`src/rtl/mc_muldiv_unit.sv`:
```
// mc_muldiv_unit
// Iterative multiply/divide unit holding the MIPS HI/LO registers.
// One R-type operation is accepted at a time on start && ready. MULT/MULTU
// use a radix-2 shift-add sequence and DIV/DIVU use restoring division.
// Each takes WIDTH RUN cycles plus one FIX cycle for sign correction.
// MTHI/MTLO/MFHI/MFLO, divide-by-zero and undefined functs finish in a
// single cycle.
//
// Ports:
//   clk, reset      rising-edge clock, asynchronous active-high reset
//   start, funct    request strobe and R-type funct code
//   op_a, op_b      rs / rt operand values
//   ready           unit is idle and will accept start
//   done            one-cycle pulse: hi/lo hold the result
//   hi, lo          HI / LO architectural registers
//   div_by_zero     one-cycle pulse with done for DIV/DIVU by zero
//   undefined_instr one-cycle pulse for an unsupported funct
module mc_muldiv_unit #(
    parameter  int WIDTH = 32,
    localparam int CNT_W = $clog2(WIDTH + 1)
) (
    input  logic             clk,
    input  logic             reset,
    input  logic             start,
    input  logic [5:0]       funct,
    input  logic [WIDTH-1:0] op_a,
    input  logic [WIDTH-1:0] op_b,
    output logic             ready,
    output logic             done,
    output logic [WIDTH-1:0] hi,
    output logic [WIDTH-1:0] lo,
    output logic             div_by_zero,
    output logic             undefined_instr
);

    localparam logic [5:0] F_MFHI  = 6'h10;
    localparam logic [5:0] F_MTHI  = 6'h11;
    localparam logic [5:0] F_MFLO  = 6'h12;
    localparam logic [5:0] F_MTLO  = 6'h13;
    localparam logic [5:0] F_MULT  = 6'h18;
    localparam logic [5:0] F_MULTU = 6'h19;
    localparam logic [5:0] F_DIV   = 6'h1A;
    localparam logic [5:0] F_DIVU  = 6'h1B;

    typedef enum logic [1:0] {IDLE, RUN, FIX} state_t;

    state_t             state;
    logic [CNT_W-1:0]   cnt;
    logic [2*WIDTH-1:0] acc;      // multiply: {P_hi, P_lo}; divide: {rem, quo}
    logic [WIDTH-1:0]   divisor;  // |op_b|, used as multiplicand or divisor
    logic               is_div;
    logic               sign_a;
    logic               sign_b;

    logic               signed_op;
    logic [WIDTH-1:0]   abs_a;
    logic [WIDTH-1:0]   abs_b;
    logic [WIDTH:0]     mul_sum;
    logic [WIDTH:0]     div_trial;
    logic [2*WIDTH-1:0] prod_fix;
    logic [WIDTH-1:0]   quo_fix;
    logic [WIDTH-1:0]   rem_fix;
    logic               xz_guard;

    assign ready = (state == IDLE);

    // MULT (0x18) and DIV (0x1A) are the signed forms.
    assign signed_op = ~funct[0];
    assign abs_a     = (signed_op && op_a[WIDTH-1]) ? -op_a : op_a;
    assign abs_b     = (signed_op && op_b[WIDTH-1]) ? -op_b : op_b;

    // Add the multiplicand into the upper half when the current multiplier
    // bit is set. The extra bit keeps the carry, which the right shift
    // then moves into the top of the accumulator.
    assign mul_sum   = {1'b0, acc[2*WIDTH-1:WIDTH]} + (acc[0] ? {1'b0, divisor} : '0);

    // Trial subtract on the left-shifted remainder. It is WIDTH+1 bits wide
    // because the shifted remainder can exceed WIDTH bits for large
    // unsigned divisors. Bit WIDTH set means a borrow.
    assign div_trial = {acc[2*WIDTH-1:WIDTH], acc[WIDTH-1]} - {1'b0, divisor};

    assign prod_fix  = (sign_a ^ sign_b) ? -acc : acc;
    assign quo_fix   = (sign_a ^ sign_b) ? -acc[WIDTH-1:0] : acc[WIDTH-1:0];
    assign rem_fix   = sign_a ? -acc[2*WIDTH-1:WIDTH] : acc[2*WIDTH-1:WIDTH];

    // Zero in hardware. In 4-state simulation it is X when funct carries
    // X/Z, so an unknown funct never raises undefined_instr.
    assign xz_guard  = ^funct ^ ^funct;

    always_ff @(posedge clk or posedge reset) begin
        if (reset) begin
            state           <= IDLE;
            cnt             <= '0;
            acc             <= '0;
            divisor         <= '0;
            is_div          <= 1'b0;
            sign_a          <= 1'b0;
            sign_b          <= 1'b0;
            hi              <= '0;
            lo              <= '0;
            done            <= 1'b0;
            div_by_zero     <= 1'b0;
            undefined_instr <= 1'b0;
        end else begin
            done            <= 1'b0;
            div_by_zero     <= 1'b0;
            undefined_instr <= 1'b0;
            case (state)
                IDLE: begin
                    if (start) begin
                        case (funct)
                            F_MFHI, F_MFLO: done <= 1'b1;
                            F_MTHI: begin
                                hi   <= op_a;
                                done <= 1'b1;
                            end
                            F_MTLO: begin
                                lo   <= op_a;
                                done <= 1'b1;
                            end
                            F_MULT, F_MULTU, F_DIV, F_DIVU: begin
                                if (funct[1] && op_b == '0) begin
                                    hi          <= op_a;
                                    lo          <= '1;
                                    done        <= 1'b1;
                                    div_by_zero <= 1'b1;
                                end else begin
                                    state   <= RUN;
                                    cnt     <= '0;
                                    acc     <= {{WIDTH{1'b0}}, abs_a};
                                    divisor <= abs_b;
                                    is_div  <= funct[1];
                                    sign_a  <= signed_op & op_a[WIDTH-1];
                                    sign_b  <= signed_op & op_b[WIDTH-1];
                                end
                            end
                            default: begin
                                if (!xz_guard)
                                    undefined_instr <= 1'b1;
                            end
                        endcase
                    end
                end
                RUN: begin
                    cnt <= cnt + 1'b1;
                    if (cnt == CNT_W'(WIDTH - 1))
                        state <= FIX;
                    if (is_div) begin
                        if (!div_trial[WIDTH])
                            acc <= {div_trial[WIDTH-1:0], acc[WIDTH-2:0], 1'b1};
                        else
                            acc <= {acc[2*WIDTH-2:0], 1'b0};
                    end else begin
                        acc <= {mul_sum, acc[WIDTH-1:1]};
                    end
                end
                FIX: begin
                    state <= IDLE;
                    done  <= 1'b1;
                    if (is_div) begin
                        hi <= rem_fix;
                        lo <= quo_fix;
                    end else begin
                        hi <= prod_fix[2*WIDTH-1:WIDTH];
                        lo <= prod_fix[WIDTH-1:0];
                    end
                end
                default: state <= IDLE;
            endcase
        end
    end

endmodule

```
`config.mk`:
```
export PLATFORM = asap7
export DESIGN_NAME = mc_muldiv_unit
export DESIGN_NICKNAME = d
export VERILOG_FILES = /design/src/rtl/mc_muldiv_unit.sv
export SDC_FILE = /design/constraint.sdc
export NUM_CORES = 1
export LEC_CHECK = 0
export ABC_AREA = 0
export BUFFER_PORTS_ARGS = -buffer_cell BUFx2_ASAP7_75t_R
export CELL_PAD_IN_SITES_DETAIL_PLACEMENT = 1
export CELL_PAD_IN_SITES_GLOBAL_PLACEMENT = 1
export CORE_MARGIN = 2
export CORE_UTILIZATION = 34
export CORNER = BC
export DETAILED_ROUTE_END_ITERATION = 7
export PLACE_DENSITY = 0.65
export SLEW_MARGIN = 5
export SYNTH_ARGS = -nofsm -noshare
export SYNTH_HDL_FRONTEND = slang
export SYNTH_SLANG_ARGS = --single-unit
```
`constraint.sdc`:
```
# times in ps, capacitances in fF
create_clock -name clk -period 740 [get_ports clk]
set_input_delay 37 -clock clk [delete_from_list [all_inputs] [get_ports clk]]
set_output_delay 37 -clock clk [all_outputs]
set_load 2 [all_outputs]
```
==> results of run 1 <==
-- state kept, by name, summed over array words and instances, names as in the netlist --
register         cells
hi                  32
is_div               1
acc                 64
div_by_zero          1
lo                  32
sign_a               1
undefined_instr      1
cnt                  6
done                 1
state                2
sign_b               1
divisor             32
-- cell families (layout without fill, tap and decap cells) --
logic type | count (synthesis) | after routing | share of synthesized area (%)
AO/OA/AOI/OAI | 724 | 724 | 28.5
AND/OR/NAND/NOR | 701 | 701 | 22.9
buffers and inverters | 369 | 390 | 7.83
XOR/XNOR | 268 | 268 | 15.4
flip-flops | 174 | 174 | 23.7
adder cells (fa/ha/maj) | 33 | 33 | 1.61
other | 1 | 174 | 0.0157
-- layout by cell type (no fill, tap or decap), types with 21 or more instances in the layout --
master	instances
AND2x2	147
AND3x1	73
AND4x1	32
AO21x1	272
AO221x1	24
AO32x1	21
AOI21x1	50
BUFx2	158
DFFASRHQNx1	174
INVx1	189
MAJx2	31
NAND2x1	131
NOR2x1	92
OA211x2	99
OA21x2	153
OAI21x1	21
OR2x2	57
OR3x1	91
OR4x1	37
TIEHIx1	174
XNOR2x2	227
XOR2x2	41
-- stage by stage --
step | utilization (%) | cells | hold slack [ps] | setup WS [ps]
6_report | 37.2 | 2727 | 5.73 | 289
2_1_floorplan | - | 2443 | 38.0 | 279
3_3_place_gp | 36.0 | 2677 | 39.2 | 248
4_1_cts | 37.2 | 2725 | 0.253 | 293
5_1_grt | 37.2 | 2727 | 0.411 | 279
3_5_place_dp | 36.0 | 2677 | 39.6 | 237
-- worst max path at each step --
stage	from	endpoint	slack, ps	cells past startpoint
6_report	acc[41]$_DFFE_PP0P_	acc[34]$_DFFE_PP0P_	289	10
5_1_grt	acc[41]$_DFFE_PP0P_	acc[34]$_DFFE_PP0P_	279	10
2_1_floorplan	acc[0]$_DFFE_PP0P_	acc[49]$_DFFE_PP0P_	279	18
3_3_place_gp	op_b[3]	lo[27]$_DFFE_PP0P_	248	11
4_1_cts	op_b[3]	lo[16]$_DFFE_PP0P_	293	12
3_5_place_dp	op_b[3]	lo[16]$_DFFE_PP0P_	237	11
-- worst register-to-register path: cells and delay by family, from the launching register on --
kind,cells,stage delay [ps]
AO/OA/AOI/OAI,4,127
buffers and inverters,1,47
AND/OR/NAND/NOR,3,95
flip-flops,1,93
XOR/XNOR,2,82
-- power by group --
| group | internal [mW] | switching (mW) |
|---|---|---|
| sequential | 0.516 | 0.310 |
| combinational | 1.37 | 1.06 |
| clock | 0.222 | 0.184 |
-- final cells by class --
cell class	instances	area [sq um]	share of cell area [%]
sequential	174	66.0	21.9
clock inverter	14	2.74	0.910
tie	174	7.61	2.53
multi-input combinational	1726	191	63.3
timing repair buffer	169	12.9	4.28
clock buffer	17	5.31	1.76
inverter	190	8.34	2.77
tap	263	7.67	2.55
-- metal layers --
layer,track usage (%),wire length (um),vias up
M5,1.86,187,0
M7,0,0,-
M3,19.1,4210,1262
M2,22.2,3450,13100
M6,0,0,0
M4,2.17,712,100
M1,-,-,8096
-- timing repair --
item / in CTS / in global routing
hold buffers: 17 / 1
hold endpoints to repair: 27 / 1
setup buffers: 0 / 0
resized for setup: 0 / 0
==> flow_summary.yaml, run 1 <==
setup_path:
  cp_top_family: "compound AO/OA/AOI/OAI gates"
  cp_num_buf_inv: 1
  r2r_setup_slack_ps: 289
  cp.required_ps: 796
  cp-start-kind: "register"
  endpoint_kind: "register"
  max_stage_delay_ps: 93
  r2r-end: "acc[34]$_DFFE_PP0P_"
  timing.rr.start: "acc[41]$_DFFE_PP0P_"
  reg2reg_depth: 10
  cp_slowest_cell: "DFFASRHQNx1"
  path_common_cell: "XNOR2x2"
  cp.arrival_ps: 507
  path_class: "register to register"
  crit_chain: "INVx1, OA211x2, OR2x2, OA21x2, OR3x1, AO221x1, XNOR2x2, AND2x2, XNOR2x2, AO222x2"
  critPathMaxFanout: 35
worst_hold_path:
  hold_start: "op_b[27]"
  whs_path_depth: 3
  min_to: "divisor[27]$_DFFE_PP0P_"
  hp-class: "input port to register"
logic_synthesis:
  ys_seq_elements: 174
  async_flop_share_pct: 100
  synth.top_cell.area_share_pct: 23.7
  syn_inst: 2270
  post-synth-top-count-cell: "AO21x1"
  netlist_top_cells_area: "DFFASRHQNx1 24%, XNOR2x2 13%, AO21x1 8.5%"
  synth_top_flop_cell: "DFFASRHQNx1"
  seq_area_frac_synth_pct: 23.7
  synthDistinctLibCells: 43
  synth_warnings: 1
  syn_area_per_cell_sq_um: 0.123
  synth_common_cells: "272 x AO21x1, 227 x XNOR2x2, 190 x INVx1"
  yosys.area.top_type: "DFFASRHQNx1"
  syn_area_sq_um: 279
routing:
  drc: 0
  routed_wl_um: 8560
  via_count: 22500
  viasPerCell: 8.25
  routedWlPerCell_um: 3.14
  firstDrtPassIters: 4
  ant_nets: 0
  drtIter0Drc: 485
timing:
  final-setup-viol-count: 0
  finalSetupTns_ps: 0
  hold_viol: 0
  fin_skew_ps: 7.30
  final-max-slew-violation-count: 0
  max_freq_mhz: 2220
  rsz0062_at_grt: "false"
  tightest_slew_ps: 264
  fin_crit_sh_pct: 60.9
  slew_headroom_pct: 17.6
  timing.final.crit_period_ps: 451
run:
  maxCapViolCount: 0
grt:
  grt_max_degree: 121
  grt_pass1_vias: 20100
  grt-ovfl-total: 0
  grt_pass1_wl_um: 12500
  track_usage_pct: 9.36
floorplan:
  rows: 105
  initial_utilization_pct: 34.4
  die_width_um: 32.6
  ios: 141
  die_y_um: 32.6
  core_area_sq_um: 810
  die-area_sq_um: 1060
clock_tree:
  clockBufferDepth: 2
  htree_levels: 4
  clkSinkCount: 174
  cts_tree: "built"
  worstSkewPairLatency_ps: 66
  cts_inserted_buffers: 17
  clkTransAtPathRegs_ps: 14
  clockRootBuffer: "BUFx8"
finish:
  layout.nets: 2527
  fillers: 5006
  n_antenna_cell: 0
  drive_gt1_share_pct: 41.1
  fin_area_sq_um: 301
  syn_to_final_growth_pct: 8.18
power_and_ir_drop:
  power_density_nw_per_um2: 12200
  vdd_drop_max_v: 0.00410
  power_leakage_nw: 183
  finalPower_mw: 3.66
placement:
  dp_hpwl_um: 6510
  port-buffer-count: 140
  dpl-instance-area_sq_um: 292
  gp_congestion: 0.596
run_status:
  status: "finished, final reports clean"
Power figures use the tool's default switching activity.
==> inputs of run 2 (changes only) <==
==> constraint.sdc (replaced) <==
# times in ps, capacitances in fF
create_clock -name clk -period 440 [get_ports clk]
set_input_delay 22 -clock clk [delete_from_list [all_inputs] [get_ports clk]]
set_output_delay 22 -clock clk [all_outputs]
set_load 2 [all_outputs]
==> flow_summary.yaml, run 2 (same netlist as run 1, synthesis figures left out) <==
routing:
  drtIter0Drc: 497
  via_count: 23200
  ant_nets: 0
  firstDrtPassIters: 4
  drc: 0
  viasPerCell: 8.03
  routedWlPerCell_um: 3.04
  routed_wl_um: 8770
setup_path:
  r2r_setup_slack_ps: 40
  r2r-end: "acc[60]$_DFFE_PP0P_"
  endpoint_kind: "register"
  cp.arrival_ps: 448
  reg2reg_depth: 11
  critPathMaxFanout: 68
  path_class: "register to register"
  cp-start-kind: "register"
  cp.required_ps: 488
  timing.rr.start: "acc[0]$_DFFE_PP0P_"
finish:
  drive_gt1_share_pct: 44.7
  final_common_cell: "AO21x1"
  ff_latch_area_sq_um: 66.0
  fillers: 5091
  syn_to_final_growth_pct: 13.0
  layout_common_cells: "272 x AO21x1, 247 x BUFx2, 227 x XNOR2x2, 189 x INVx1"
  fin_area_sq_um: 315
  multi_input_area_sq_um: 191
  top_register: "acc"
  n_antenna_cell: 0
  largest_reg_flops: 64
  layout.nets: 2684
clock_tree:
  clockBufferDepth: 2
  worstSkewPairLatency_ps: 65
  clockRootBuffer: "BUFx8"
  cts_tree: "built"
  postCtsResizedCells: 0
  htree_levels: 4
  cts_inserted_buffers: 17
  clkTransAtPathRegs_ps: 14
  clkSinkCount: 174
timing:
  fin_skew_ps: 7.04
  rsz0062_at_grt: "false"
  final-max-slew-violation-count: 0
  fin_ws_ps: 40.1
  fin_crit_sh_pct: 90.9
  final-setup-viol-count: 0
  slew_headroom_pct: 41.4
  max_freq_mhz: 2500
  tightest_slew_ps: 188
  timing.final.crit_period_ps: 400
  finalSetupTns_ps: 0
  hold_viol: 0
floorplan:
  rows: 105
  die-area_sq_um: 1060
  die_width_um: 32.6
  die_y_um: 32.6
  core_area_sq_um: 810
  ios: 141
  initial_utilization_pct: 34.4
power_and_ir_drop:
  power_density_nw_per_um2: 20000
  power_leakage_nw: 193
  vdd_drop_max_v: 0.00691
run_status:
  status: "finished, final reports clean"
placement:
  dpl-instance-area_sq_um: 298
  pre_cts_ws_ps: 36.1
  gp_congestion: 0.610
  port-buffer-count: 140
  dp_hpwl_um: 6690
grt:
  grt-ovfl-total: 0
  use_m4_pct: 2.31
  grt_max_degree: 69
  grt_util_m3_pct: 20.4
  grt_pass1_wl_um: 12800
  grt_pass1_vias: 21200
  globalRoutem2Util_pct: 21.8
  grt.busiest_layer: "M2"
  track_usage_pct: 9.60
run:
  maxCapViolCount: 0
worst_hold_path:
  hp-class: "input port to async pin"
==> run 2: layout make-up <==
class	count	share of cell area, %
Multi-Input combinational cell	1726	60.6
Sequential cell	174	21.0
Timing Repair Buffer	326	8.10
Inverter	190	2.65
Tap cell	263	2.44
Tie cell	174	2.42
Clock buffer	18	1.71
Clock inverter	14	1.13
==> run 2: timing repair <==
item	4_1_cts	5_1_grt
hold buffers	106	0
setup buffers	0	0
hold endpoints to repair	136	0
setup endpoints to repair	0	0
==> run 2: power breakdown <==
group          leakage, nW  switching (mW)  internal, mW
combinational          166            2.00          2.39
clock                 6.98           0.330         0.386
sequential            20.2           0.331         0.865
total                  193            2.66          3.64
==> run 2: routing by layer <==
layer  routed length (um)  vias up  part of all wire, %
M6                      0        0                    0
M5                    169        0                  1.9
M2                   3450    13400                   39
M7                      0        -                    0
M1                      -     8411                    -
M3                   4420     1204                   50
M4                    731      117                  8.3
==> run 2: worst max-delay path, cell delays in order (launching register included) <==
cell	delay, ps
DFFASRHQNx1	73
BUFx6f	27
AOI21x1	17
OR3x1	30
OA21x2	16
AO221x1	21
OA31x2	26
OA221x2	33
OR4x1	26
AND3x1	15
XNOR2x2	22
AO221x1	17
==> run 2: worst max-delay path by stage <==
stage                     endpoint           startpoint  slack (ps)  cells after the start
2_1_floorplan  acc[49]$_DFFE_PP0P_   acc[0]$_DFFE_PP0P_           2                     18
3_3_place_gp    acc[4]$_DFFE_PP0P_              op_b[3]          38                     12
3_5_place_dp    acc[4]$_DFFE_PP0P_              op_b[3]          36                     12
4_1_cts        acc[61]$_DFFE_PP0P_  acc[31]$_DFFE_PP0P_          44                     13
5_1_grt        acc[34]$_DFFE_PP0P_  acc[31]$_DFFE_PP0P_          31                     13
6_report       acc[60]$_DFFE_PP0P_   acc[0]$_DFFE_PP0P_          40                     11
==> run 2: per-stage QoR <==
stage                     hold WS, ps  instances  power [mW]  utilization, %
final                            2.49       2885        6.30            38.9
after CTS                      0.0157       2885        6.29            38.9
after floorplan                  26.9       2443        4.93               -
after detailed placement         39.8       2747        5.54            36.8
after global placement           40.0       2747        5.50            36.8
after global routing             1.15       2885        6.50            38.9
